File: src/rtl/sc_regbackg_pkg.sv
`default_nettype none
// +----------------------------------------------------------------------------+
// | sc_regbackg_pkg : shared state and shift-selection encodings               |
// | Revision 1.0                                                               |
// +----------------------------------------------------------------------------+
package sc_regbackg_pkg;

  typedef enum logic [0:0] {
    ST_IDLE  = 1'b0,
    ST_SWEEP = 1'b1
  } sweepState_t;

  localparam logic [1:0] SH_HOLD  = 2'b00;
  localparam logic [1:0] SH_LEFT  = 2'b01;
  localparam logic [1:0] SH_RIGHT = 2'b10;

endpackage
`default_nettype wire

File: src/rtl/sc_regbackg_prescaler.sv
`default_nettype none
// +----------------------------------------------------------------------------+
// | sc_regbackg_prescaler : wrapping shift-tick counter with sync clear/hold   |
// | Revision 1.0                                                               |
// +----------------------------------------------------------------------------+
module sc_regbackg_prescaler #(
  parameter int PERIOD = 1
) (
  input  logic clk,
  input  logic rst,
  input  logic i_clr,
  input  logic i_hold,
  output logic o_tick
);

  localparam int              C_CNTW = (PERIOD > 1) ? $clog2(PERIOD) : 1;
  localparam logic [C_CNTW-1:0] C_LAST = C_CNTW'(PERIOD - 1);

  logic [C_CNTW-1:0] r_count;

  assign o_tick = (r_count == C_LAST);

  always_ff @(posedge clk) begin
    if (rst || i_clr) begin
      r_count <= '0;
    end else if (!i_hold) begin
      r_count <= o_tick ? '0 : r_count + 1'b1;
    end
  end

endmodule
`default_nettype wire

File: src/rtl/sc_regbackg_bank.sv
`default_nettype none
// +----------------------------------------------------------------------------+
// | sc_regbackg_bank : masked rotate/shift background register bank with       |
// | reload sweep. Macro SC_REGBACKGBANK_FILL_EN selects logical fill shifts.   |
// | Revision 1.0                                                               |
// +----------------------------------------------------------------------------+
module sc_regbackg_bank
  import sc_regbackg_pkg::*;
#(
  parameter int REGBACKG_DATAWIDTH   = 8,
  parameter int REGBACKG_ROWS        = 4,
  parameter int REGBACKG_ADDRWIDTH   = 2,
  parameter int REGBACKG_SHIFTPERIOD = 1,
  parameter logic [REGBACKG_ROWS*REGBACKG_DATAWIDTH-1:0] DATA_FIXED_INITREGBACKG = '0
) (
  input  logic                                          SC_RegBACKGBANK_CLOCK_50,
  input  logic                                          SC_RegBACKGBANK_RESET_InHigh,
  input  logic                                          SC_RegBACKGBANK_clear_InLow,
  input  logic                                          SC_RegBACKGBANK_transition_In,
  input  logic                                          SC_RegBACKGBANK_load_InLow,
  input  logic [REGBACKG_ADDRWIDTH-1:0]                 SC_RegBACKGBANK_addr_In,
  input  logic [REGBACKG_DATAWIDTH-1:0]                 SC_RegBACKGBANK_data_InBUS,
  input  logic [1:0]                                    SC_RegBACKGBANK_shiftselection_In,
  input  logic [REGBACKG_ROWS-1:0]                      SC_RegBACKGBANK_rowmask_In,
  input  logic                                          SC_RegBACKGBANK_fill_In,
  output logic [REGBACKG_ROWS*REGBACKG_DATAWIDTH-1:0]   SC_RegBACKGBANK_data_OutBUS,
  output logic                                          SC_RegBACKGBANK_busy_Out,
  output logic                                          SC_RegBACKGBANK_done_Out
);

  localparam int                          C_W        = REGBACKG_DATAWIDTH;
  localparam logic [REGBACKG_ADDRWIDTH-1:0] C_LASTROW = REGBACKG_ADDRWIDTH'(REGBACKG_ROWS - 1);

  sweepState_t                   r_state;
  logic [REGBACKG_ADDRWIDTH-1:0] r_idx;
  logic                          r_busy;
  logic                          r_done;
  logic                          w_clearReq;
  logic                          w_startSweep;
  logic                          w_tick;

  assign w_clearReq   = ~SC_RegBACKGBANK_clear_InLow;
  assign w_startSweep = SC_RegBACKGBANK_transition_In & SC_RegBACKGBANK_clear_InLow;

  // Counter runs only while idle; a sweep start re-phases it to zero.
  sc_regbackg_prescaler #(
    .PERIOD (REGBACKG_SHIFTPERIOD)
  ) u_prescaler (
    .clk    (SC_RegBACKGBANK_CLOCK_50),
    .rst    (SC_RegBACKGBANK_RESET_InHigh),
    .i_clr  (w_startSweep),
    .i_hold (r_state == ST_SWEEP),
    .o_tick (w_tick)
  );

  always_ff @(posedge SC_RegBACKGBANK_CLOCK_50) begin
    if (SC_RegBACKGBANK_RESET_InHigh) begin
      r_state <= ST_IDLE;
      r_idx   <= '0;
      r_busy  <= 1'b0;
      r_done  <= 1'b0;
    end else begin
      r_done <= 1'b0;
      if (w_clearReq) begin
        r_state <= ST_IDLE;
        r_idx   <= '0;
        r_busy  <= 1'b0;
      end else if (SC_RegBACKGBANK_transition_In) begin
        r_state <= ST_SWEEP;
        r_idx   <= '0;
        r_busy  <= 1'b1;
      end else if (r_state == ST_SWEEP) begin
        if (r_idx == C_LASTROW) begin
          r_state <= ST_IDLE;
          r_idx   <= '0;
          r_busy  <= 1'b0;
          r_done  <= 1'b1;
        end else begin
          r_idx <= r_idx + 1'b1;
        end
      end
    end
  end

  assign SC_RegBACKGBANK_busy_Out = r_busy;
  assign SC_RegBACKGBANK_done_Out = r_done;

`ifndef SC_REGBACKGBANK_FILL_EN
  logic w_unusedFill;
  assign w_unusedFill = SC_RegBACKGBANK_fill_In;
`endif

  for (genvar gRow = 0; gRow < REGBACKG_ROWS; gRow++) begin : g_row
    localparam logic [C_W-1:0]                C_INITROW = DATA_FIXED_INITREGBACKG[gRow*C_W +: C_W];
    localparam logic [REGBACKG_ADDRWIDTH-1:0] C_ROWADDR = REGBACKG_ADDRWIDTH'(gRow);

    logic [C_W-1:0] r_row;
    logic [C_W-1:0] w_shifted;
    logic           w_inLeft;
    logic           w_inRight;

`ifdef SC_REGBACKGBANK_FILL_EN
    assign w_inLeft  = SC_RegBACKGBANK_fill_In;
    assign w_inRight = SC_RegBACKGBANK_fill_In;
`else
    assign w_inLeft  = r_row[C_W-1];
    assign w_inRight = r_row[0];
`endif

    always_comb begin
      w_shifted = r_row;
      case (SC_RegBACKGBANK_shiftselection_In)
        SH_LEFT:  w_shifted = {r_row[C_W-2:0], w_inLeft};
        SH_RIGHT: w_shifted = {w_inRight, r_row[C_W-1:1]};
        SH_HOLD:  w_shifted = r_row;
        default:  w_shifted = r_row;
      endcase
    end

    always_ff @(posedge SC_RegBACKGBANK_CLOCK_50) begin
      if (SC_RegBACKGBANK_RESET_InHigh) begin
        r_row <= '0;
      end else if (w_clearReq) begin
        r_row <= C_INITROW;
      end else if (SC_RegBACKGBANK_transition_In) begin
        r_row <= r_row;
      end else if (r_state == ST_SWEEP) begin
        if (r_idx == C_ROWADDR) begin
          r_row <= C_INITROW;
        end
      end else if (!SC_RegBACKGBANK_load_InLow && (SC_RegBACKGBANK_addr_In == C_ROWADDR)) begin
        r_row <= SC_RegBACKGBANK_data_InBUS;
      end else if (w_tick && SC_RegBACKGBANK_rowmask_In[gRow]) begin
        r_row <= w_shifted;
      end
    end

    assign SC_RegBACKGBANK_data_OutBUS[gRow*C_W +: C_W] = r_row;
  end

endmodule
`default_nettype wire

File: config.mk
export PLATFORM = ihp-sg13g2
export DESIGN_NAME = sc_regbackg_bank
export DESIGN_NICKNAME = d
export VERILOG_FILES = /design/src/rtl/sc_regbackg_pkg.sv /design/src/rtl/sc_regbackg_prescaler.sv /design/src/rtl/sc_regbackg_bank.sv
export SDC_FILE = /design/constraint.sdc
export NUM_CORES = 1
export LEC_CHECK = 0
export CELL_PAD_IN_SITES_DETAIL_PLACEMENT = 1
export CELL_PAD_IN_SITES_GLOBAL_PLACEMENT = 1
export CORE_MARGIN = 20
export CORE_UTILIZATION = 30
export DETAILED_ROUTE_END_ITERATION = 8
export DONT_BUFFER_PORTS = 1
export PLACE_DENSITY = 0.59
export SYNTH_ARGS = -nofsm -noshare
export SYNTH_HDL_FRONTEND = slang
export SYNTH_SLANG_ARGS = --single-unit
export TNS_END_PERCENT = 20
File: constraint.sdc
create_clock -name SC_RegBACKGBANK_CLOCK_50 -period 1.3 [get_ports SC_RegBACKGBANK_CLOCK_50]
set_input_delay 0.26 -clock SC_RegBACKGBANK_CLOCK_50 [delete_from_list [all_inputs] [get_ports SC_RegBACKGBANK_CLOCK_50]]
set_output_delay 0.26 -clock SC_RegBACKGBANK_CLOCK_50 [all_outputs]
set_load 0.1 [all_outputs]
== Word level (Yosys, flattened, before mapping) ==
Index checks and enable logic that the tools add are counted.
Cells by class
  add/sub/neg operators: 2
  muxes and demuxes: 29
  bitwise gates (word level): 5
  reductions and logical operators: 30
  equality and inequality tests: 12
Operator list (count)
  $mux 8: 16
  $pmux 8 s2: 4
  $reduce_and 4->1: 4
  $reduce_bool 4->1: 4
  $reduce_bool 3->1: 4
  $eq 2x2->1 const B: 5
  $logic_and 1x1->1: 8
  $mux 1: 8
  $ne 2x1->1 const B: 4
  $eq 2x1->1 const B: 3
  $logic_not 2->1: 2
  $not 1->1: 4
  $reduce_bool 2->1: 2
  $reduce_or 4->1: 1
  $reduce_or 3->1: 1
  $add 2x1->2 const B: 1
  $mux 2: 1
  $reduce_and 2->1: 1
  $reduce_or 2->1: 1
  $add 1x1->1 const B: 1
  $and 1x1->1: 1
  $logic_not 1->1: 1
  $logic_or 1x1->1: 1
Word-level totals
  register bits after elaboration: 38
  output and inout bits: 34
  input bits: 22

== Longest topological paths before layout ==
Gate-level depths: netlist of run 1.
  depth after elaboration: 5
  gate-level depth with buffers: 8
  gate-level depth less buffers: 5

== Hierarchy ==
Synthesis of run 1 repeated with hierarchy kept, for this count alone.
Unflattened totals
  cell total of the unflattened synthesis: 318
  area total of the unflattened synthesis: 4442.6 sq um
By module, submodules not included
  sc_regbackg_bank: cells an instance 316, sequential area each 1812.6 sq um, area an instance 4428.1 sq um, times used 1
  sc_regbackg_prescaler: cells an instance 2, sequential area each 0.0 sq um, area an instance 14.5 sq um, times used 1

== Worst setup path after synthesis of run 1 ==
OpenSTA, ideal clock, no wires.
  path type: in2reg
  start: input port SC_RegBACKGBANK_shiftselection_In[0]
  end: register g_row[0].r_row[7]
  path buffers: 2
  setup time: 127 ps
  slack: 261 ps
  arrival time: 912 ps
  data required time: 1173 ps
  cell stages on the path: 7
  cells stage by stage: xor2_1 -> a21oi_1 -> a21o_1 -> buf_2 -> buf_4 -> nand3_1 -> o21ai_1
Between the ends
  cells in the longest elaborated chain, start to end: 5
Ends and longest elaborated chain
  from (decl): line sc_regbackg_bank.sv:23  | input logic [1:0] SC_RegBACKGBANK_shiftselection_In,
  $eq 2x2->1 or $eq 2x1->1 (tied branches): line sc_regbackg_bank.sv:112  | case (SC_RegBACKGBANK_shiftselection_In)
  $pmux 8 s2: line sc_regbackg_bank.sv:112
  $mux 8: line sc_regbackg_bank.sv:133  | end else if (w_tick && SC_RegBACKGBANK_rowmask_In[gRow]) begin
  $mux 8: line sc_regbackg_bank.sv:131  | end else if (!SC_RegBACKGBANK_load_InLow && (SC_RegBACKGBANK_addr_In == C_ROWADDR)) begin
  $mux 8: line sc_regbackg_bank.sv:127  | end else if (r_state == ST_SWEEP) begin
  to (signal assigned): line sc_regbackg_bank.sv:126  | r_row <= r_row;
  to (signal assigned): line sc_regbackg_bank.sv:132  | r_row <= SC_RegBACKGBANK_data_InBUS;
  to (signal assigned): line sc_regbackg_bank.sv:134  | r_row <= w_shifted;
  to (decl): line sc_regbackg_bank.sv:97  | logic [C_W-1:0] r_row;
Several ways; a longest one is shown, not always the timed one. The select of a mux whose other input is x is not followed.
A chain may end at the register's enable or synchronous reset.

== Worst setup path in the final report of run 1 ==
  start: register r_state
  end: register g_row[0].r_row[0]
Between the ends
  cells in the longest elaborated chain, start to end: 2
Ends and longest elaborated chain
  from (decl): line sc_regbackg_bank.sv:34  | sweepState_t r_state;
  from (signal assigned): line sc_regbackg_bank.sv:58  | r_state <= ST_IDLE;
  from (signal assigned): line sc_regbackg_bank.sv:65  | r_state <= ST_IDLE;
  from (signal assigned): line sc_regbackg_bank.sv:69  | r_state <= ST_SWEEP;
  $ne 2x1->1 (no line), or another cell as far along
  $reduce_and 4->1 (no line)
Several ways; a longest one is shown, not always the timed one.

==> results.toml, run 1 <==
[run_status]
status = "finished clean"

[cells_and_area]
syn_to_final_growth_pct = 16.0
num_antenna_cells = 0
nets = 427
drive_gt1_share_pct = 10.6
fillers = 1090

[setup_path]
start_kind = "flop"
crit_type = "reg2reg"
cp.arrival_ps = 1220
crit_required_ps = 1400
worst_setup_path_end_kind = "flop"
cp_max_fo = 8

[hold_path]
hp-class = "in2reg"

[synth]
syn_avg_cell_area_sq_um = 14.1
ys_seq_elements = 37
synth-seq-area-share_pct = 41.1
synth_area_sq_um = 4410
ys_types = 30
synth_cells = 312
yosys_warnings = 1

[timing]
setup_ws_ps = 183
rsz0062_at_grt = "no"
fin_setup_tns_ps = 0
worstMarginPinSlew_ps = 436
finalCriticalPeriod_ps = 1120
skew_ps = 3.70
maxSlewViolCount = 0
hold_violations = 0
period_share_pct = 85.9
finalSetupViolations = 0
maxSlewHeadroom_pct = 82.6
max_freq_mhz = 896
drv_fanout = 0

[place]
dp_slack_ps = 83.2
hpwlAfterDp_um = 8720
port_buffers = 0
place.gp.congestion = 0.508

[clock_network]
cts_htree_levels = 3
holdBufCountCts = 0
postCtsSetupRepairBufs = 0
clock_sinks = 37
cts-root-buf = "buf_4"
cts_tree = "built"
post_cts_resized = 0
clk_pin_slew_ps = 40
clockBufferDepth = 2
clk_latency_ps = 230
numCtsBuffers = 9

[die]
dieWidth_um = 161
die_area_sq_um = 26000
chipHeight_um = 161
nWellTaps = 0
num_io_pins = 56
core-area_sq_um = 14200
start_util_pct = 31.1
rows = 31

[route]
route.metal4.wl_um = 140
vias = 2372
route.metal3.wl_um = 4860
vias_per_cell = 5.84
first_iter_violations = 131
wl_metal2_um = 5930
drtAntennaViolNets = 0
first_pass_iters = 4
routedWlPerCell_um = 26.9
dr.max_layer_used = "Metal5"
drc = 0
drt_wl_total_um = 10900

[global_route]
grt-ovfl-total = 0
first_global_vias = 2524
grt_max_degree = 14
grt_pass1_wl_um = 17000
grt_use_total_pct = 5.90
grt_antenna_before_repair = 0

[power]
seq_power_share_pct = 66.8
switching_share_pct = 19.4
intPower_uw = 1880
leakage_uw = 0.543
pwr-share-clk_pct = 23.6
power_density_nw_per_um2 = 457
comb_power_share_pct = 9.5
power_uw = 2330
p_sw_uw = 454
ir_drop_v = 0.0102

[flow_run]
maxCapViolCount = 0
layer usage:
metal / vias to the layer above / GRT usage (%)
Metal4: 2 / 0
Metal3: 25 / 9.45
Metal1: 1275 / -
Metal5: - / 0
Metal2: 1070 / 14.8
worst max-delay path, cell delays in order (launching register included):
cell      delay [ps]
dfrbpq_1         250
buf_1            130
nor2_2           120
buf_1            210
o21ai_1           80
a21o_1           120
o21ai_1           80
per-stage QoR:
stage	cell area, sq um	utilization, %	std cells	hold slack, ps
2_1_floorplan	4670	-	348	319
3_3_place_gp	4960	35.0	394	306
3_5_place_dp	4960	35.0	394	315
4_1_cts	5110	36.0	406	72.2
5_1_grt	5110	36.0	406	59.6
6_report	5110	36.0	406	85.0
worst paths after layout:
check	from	end	slack, ps	cells past startpoint
worst max-delay path	r_state	g_row[0].r_row[0]	180	6
worst max register to register	r_state	g_row[0].r_row[0]	180	6
worst min-delay path	SC_RegBACKGBANK_transition_In	r_idx[0]	80	1
worst min register to register	g_row[3].r_row[7]	g_row[3].r_row[7]	320	2
synthesized netlist by cell type, drive strengths merged:
master,count,area share [%]
nor3,5,1.2
dfrbpq,37,41
inv,1,0.12
nor2,5,0.99
nand2,62,10
o21ai,57,12
or2,8,1.6
a22oi,8,2.0
and2,2,0.41
a221oi,2,0.66
xnor2,1,0.33
a21oi,13,2.8
nand2b,15,3.5
nand3,42,8.6
nor2b,2,0.49
xor2,2,0.66
nand3b,1,0.29
buf,25,6.7
tiehi,1,0.16
a21o,15,4.3
nand4,8,2.0
cell families after synthesis:
logic type / synth area share (%)
flip-flops: 41.1
XOR/XNOR: 0.989
other: 0.165
AO/OA/AOI/OAI: 21.5
AND/OR/NAND/NOR: 29.4
buffers and inverters: 6.80
flip-flops by register name, indices dropped and copies added (netlist names):
register	count
SC_RegBACKGBANK_busy_Out	1
r_idx	2
SC_RegBACKGBANK_done_Out	1
r_state	1
g_row.r_row	32
power by group through the flow:
stage / Combinational (uW) / Sequential (uW) / Clock [uW]
floorplan: 164 / 1600 / 0
global placement: 217 / 1580 / 0
detailed placement: 222 / 1580 / 0
CTS: 222 / 1560 / 573
global route: 245 / 1560 / 616
finish: 223 / 1560 / 551
layout make-up:
type	instances	area, sq um	share of cell area, %
Clock buffer	9	131	2.56
Clock inverter	3	16.3	0.320
Inverter	1	5.44	0.107
Multi-Input combinational cell	248	2290	44.7
Sequential cell	37	1810	35.5
Tie cell	37	269	5.26
Timing Repair Buffer	71	590	11.5
layout by cell type (no fill, tap or decap), drive strengths merged:
cell     n
xor2     2
tiehi   37
buf     80
a22oi    8
dfrbpq  37
nand3b   1
o21ai   57
nand2b  15
or2      8
nor2b    2
inv      4
nand2   62
a21oi   13
and2     2
nand3   42
nor3     5
nand4    8
a21o    15
xnor2    1
a221oi   2
nor2     5
Power figures use the tool's default switching activity.
==> run 2: changes to the inputs <==
--- a/config.mk
+++ b/config.mk
@@ -13,3 +13,3 @@
 export DONT_BUFFER_PORTS = 1
-export PLACE_DENSITY = 0.59
+export PLACE_DENSITY = 0.61
 export SYNTH_ARGS = -nofsm -noshare
==> constraint.sdc (replaced) <==
create_clock -name SC_RegBACKGBANK_CLOCK_50 -period 0.95 [get_ports SC_RegBACKGBANK_CLOCK_50]
set_input_delay 0.095 -clock SC_RegBACKGBANK_CLOCK_50 [delete_from_list [all_inputs] [get_ports SC_RegBACKGBANK_CLOCK_50]]
set_output_delay 0.095 -clock SC_RegBACKGBANK_CLOCK_50 [all_outputs]
set_load 0.1 [all_outputs]
==> run 2 against run 1 <==
  * Fmax rose by 18%
  * Power increased by 43%
  * Via count increased by 7.4%
  * Die area unchanged
  * Core utilization increased by 3.3 points
  * Worst hold slack worse by 8.4 ps
  * Wire length up 5.7%
  * Clock skew grew 1.2 ps
  * Critical endpoint is now g_row[3].r_row[4]
==> results.toml, run 2 (synthesis results as in run 1) <==
[route]
first_iter_violations = 125
first_pass_iters = 4
vias_per_cell = 5.87
drc = 0
routedWlPerCell_um = 26.6
drt_wl_total_um = 11600
vias = 2548
drtAntennaViolNets = 0

[hold_path]
hold_end = "g_row[1].r_row[0]"
min-delay-start = "SC_RegBACKGBANK_data_InBUS[0]"
hp-class = "in2reg"
hold-path-cell-count = 3

[setup_path]
cp.arrival_ps = 1050
cp_max_fo = 8
worst_setup_path_end_kind = "flop"
r2r_end = "g_row[3].r_row[4]"
crit_required_ps = 1060
r2r-start = "r_state"
start_kind = "flop"
ff2ff_setup_slack_ps = 7
r2r_cells = 6
crit_type = "reg2reg"

[timing]
finalCriticalPeriod_ps = 943
drv_fanout = 0
setup_ws_ps = 6.63
finalSetupViolations = 0
period_share_pct = 99.3
max_freq_mhz = 1060
maxSlewViolCount = 0
rsz0062_at_grt = "yes"
skew_ps = 4.91
maxSlewHeadroom_pct = 91.3
worstMarginPinSlew_ps = 218
hold_violations = 0

[flow_run]
maxCapViolCount = 0

[clock_network]
clock_sinks = 37
cts_htree_levels = 3
clk_latency_ps = 240
cts-root-buf = "buf_4"
clk_pin_slew_ps = 40
clockBufferDepth = 2
cts_tree = "built"
numCtsBuffers = 9

[global_route]
grt_max_degree = 14
grt_pass1_wl_um = 17700
grt_antenna_before_repair = 0
first_global_vias = 2602
grt_use_total_pct = 6.16
grt-ovfl-total = 0

[die]
num_io_pins = 56
die_area_sq_um = 26000
nWellTaps = 0
rows = 31
dieWidth_um = 161
core-area_sq_um = 14200
chipHeight_um = 161
start_util_pct = 31.1

[cells_and_area]
reg_top3 = "g_row.r_row x32, r_idx x2"
layout_commonest_cell = "nand2_1"
largest_reg_flops = 32
top_register = "g_row.r_row"
fillers = 1050
num_antenna_cells = 0
syn_to_final_growth_pct = 26.4
drive_gt1_share_pct = 20.7
stdcell_count = 434
multiInputGateArea_sq_um = 2300
nets = 452
seq_area_sq_um = 1820
layout_common_cells = "61 x nand2_1, 57 x o21ai_1, 50 x buf_2, 42 x nand3_1, 37 x tiehi"

[place]
place.gp.congestion = 0.509
dp_cells = 412
dp_slack_ps = -53.3
hpwlAfterDp_um = 9190
port_buffers = 0

[power]
power_density_nw_per_um2 = 597
ir_drop_v = 0.00508
leakage_uw = 0.526
power_uw = 3330

[run_status]
status = "finished clean"
==> run 2: cell count changes in the layout (fill, tap and decap cells not counted), sizes merged <==
cell	delta
buf	+27
dlygate4sd3	+1
==> run 2: per-stage QoR <==
stage          setup TNS, ps  instance area, sq um  utilization [%]  hold WS [ps]
2_1_floorplan              0                  4670                -           154
4_1_cts                    0                  5500             38.8          29.3
5_1_grt                 -969                  5570             39.3          51.3
6_report                   0                  5570             39.3          76.6
3_5_place_dp            -458                  5300             37.4           159
3_3_place_gp            -131                  5300             37.4           159
==> run 2: worst max path at each step <==
stage / from / depth (start not counted) / slack [ps] / to
4_1_cts: r_state / 6 / 0.3 / g_row[3].r_row[4]
5_1_grt: r_state / 7 / -70 / g_row[3].r_row[6]
3_5_place_dp: SC_RegBACKGBANK_shiftselection_In[0] / 7 / -50 / g_row[2].r_row[4]
3_3_place_gp: r_state / 7 / -20 / g_row[3].r_row[5]
6_report: r_state / 6 / 7 / g_row[3].r_row[4]
2_1_floorplan: g_row[2].r_row[1] / 3 / 10 / g_row[2].r_row[2]
==> run 2: routing by layer <==
metal | vias up | global-route usage (%) | routed length [um]
Metal3 | 49 | 9.43 | 4890
Metal1 | 1332 | - | -
Metal5 | - | 0 | 36
Metal4 | 4 | 0.158 | 351
Metal2 | 1163 | 15.8 | 6290
==> run 2: layout make-up <==
cell class,count,share of cell area (%)
Clock buffer,12,2.74
Multi-Input combinational cell,248,41.3
Tie cell,37,4.82
Timing Repair Buffer,96,18.1
Inverter,1,0.130
Clock inverter,3,0.293
Sequential cell,37,32.7
==> run 2: repair_timing <==
| item | in CTS | in global routing |
|---|---|---|
| resized for setup | 2 | 9 |
| pin swaps | 0 | 7 |
| endpoints found under the setup margin | 18 | 31 |
| hold endpoints to repair | 4 | 0 |
| setup buffers | 1 | 5 |
| hold buffers | 1 | 0 |
==> run 2: power breakdown <==
group          internal, uW  total (uW)  switching [uW]
clock network           392         798             405
registers              2120        2130            9.82
logic                   168         400             232
total                  2680        3330             648
==> run 2: worst max-delay path: stages (launching register included) <==
cell,delay (ps)
dfrbpq_2,230
nor2_2,100
buf_4,140
buf_8,90
o21ai_1,40
nand2b_1,110
o21ai_1,100
==> run 3: changes to the inputs <==
CORE_UTILIZATION = 44   (was 30)
PLACE_DENSITY = 0.83   (was 0.61)
clock period = 0.8 ns   (was 0.95 ns; I/O delays follow)
==> run 3 against run 2 <==
  * The flow now finishes with violations (setup timing)
  * Critical endpoint is now g_row[3].r_row[6]
  * Core utilization increased by 24 points
  * Clock skew about the same
  * Combinational power increased by 33%
  * Fmax down 2.8%
  * Flip-flop and latch count is the same
  * Highest routed layer unchanged
  * Worst hold slack worse by 23 ps
  * First-iteration DRC count up 74%
  * Count of clock-buffer cells in the layout down 1
  * Sequential share of layout area down 1.5 points
==> results.toml, run 3 (synthesis results as in run 1) <==
[hold_path]
hp-class = "in2reg"
min-delay-start = "SC_RegBACKGBANK_transition_In"

[clock_network]
clock_sinks = 37
clockBufferDepth = 2
cts_tree = "built"
clk_latency_ps = 230
cts_htree_levels = 3
clk_pin_slew_ps = 40
numCtsBuffers = 9
cts-root-buf = "buf_4"

[route]
first_iter_violations = 217
vias = 2593
routedWlPerCell_um = 26.9
drt_wl_total_um = 11700
first_pass_iters = 4
vias_per_cell = 5.96
drc = 0
drtAntennaViolNets = 0

[place]
place.gp.congestion = 0.514
dp_cells = 414
port_buffers = 0
hpwlAfterDp_um = 9070

[timing]
fin_setup_tns_ps = -3920
maxSlewHeadroom_pct = 90.8
finalSetupViolations = 32
setup_ws_ps = -171
finalCriticalPeriod_ps = 971
worstMarginPinSlew_ps = 232
hold_slack_ps = 53.8
period_share_pct = 121
rsz0062_at_grt = "yes"
drv_fanout = 0
maxSlewViolCount = 0
skew_ps = 5.34
max_freq_mhz = 1030
hold_violations = 0

[cells_and_area]
largest_reg_flops = 32
syn_to_final_growth_pct = 35.3
top_register = "g_row.r_row"
nets = 454
stdcell_count = 435
layout_common_cells = "58 x nand2_1, 57 x o21ai_1, 50 x buf_4, 42 x nand3_1, 37 x tiehi"
reg_top3 = "g_row.r_row x32, r_idx x2"
drive_gt1_share_pct = 27.8
fillers = 664
layout_commonest_cell = "nand2_1"
num_antenna_cells = 0

[die]
die_area_sq_um = 19600
nWellTaps = 0
start_util_pct = 46.7
chipHeight_um = 140
dieWidth_um = 140
core-area_sq_um = 9430
rows = 25
num_io_pins = 56

[setup_path]
crit_type = "reg2reg"
startpoint = "r_state"
worst_setup_path_end_kind = "flop"
ff2ff_setup_slack_ps = -170
cp_max_fo = 7
crit_required_ps = 890
r2r-start = "r_state"
start_kind = "flop"
cp.arrival_ps = 1060

[run_status]
violations = "setup timing"
status = "finished, violations left"

[power]
leakage_uw = 0.210
power_density_nw_per_um2 = 667
ir_drop_v = 0.00608

[flow_run]
maxCapViolCount = 0

[global_route]
first_global_vias = 2705
grt_max_degree = 14
grt_antenna_before_repair = 0
grt_use_total_pct = 8.28
grt_pass1_wl_um = 18100
grt-ovfl-total = 0
==> run 3: cell count changes in the layout (fill, tap and decap cells not counted), sizes merged <==
cell | previous run | this run
buf | 107 | 108
==> run 3: final cells by class <==
type                            instances  area (sq um)  area share [%]
Sequential cell                        37          1860            31.2
Inverter                                1          10.9           0.183
Clock inverter                          3          16.3           0.274
Multi-Input combinational cell        248          2300            38.7
Clock buffer                           11           145            2.44
Tie cell                               37           269            4.51
Timing Repair Buffer                   98          1360            22.7
==> run 3: repair_timing <==
action | in CTS | in global routing
setup endpoints to repair | 32 | 33
pin swaps | 24 | 2
gates resized for setup | 14 | 5
setup buffers | 6 | 0
hold buffers | 1 | 0
gates cloned | 0 | 0
endpoints found under the hold margin | 4 | 0
==> run 3: final timing paths <==
check / endpoint / depth (start not counted)
max reg2reg: g_row[3].r_row[6] / 7
min reg2reg: SC_RegBACKGBANK_busy_Out / 2
max: g_row[3].r_row[6] / 7
min: r_state / 3
==> run 3: stage by stage <==
stage	power (uW)	cell area (sq um)	util, %	setup WS (ps)
2_1_floorplan	2890	4750	-	-79.4
3_3_place_gp	3030	5640	59.8	-164
3_5_place_dp	3040	5640	59.8	-237
4_1_cts	3990	5930	62.9	-141
5_1_grt	4110	5960	63.2	-226
6_report	3980	5960	63.2	-171
==> run 3: worst max-delay path, cell delays in order (launching register included) <==
cell	delay, ps
dfrbpq_2	240
inv_4	50
nand2_2	40
o21ai_1	140
buf_8	130
buf_8	70
nand3_1	100
o21ai_1	70
==> run 3: per-layer routing <==
metal   routed length (um)  vias up  GRT usage (%)
Metal3                4820       83           12.5
Metal5                  21        -              0
Metal4                 502        2          0.191
Metal2                6340     1175           21.7
Metal1                   -     1333              -
==> run 3: power by group <==
group	internal [uW]	switching, uW
clock	452	456
sequential	2520	13.2
combinational	242	291
total	3220	760
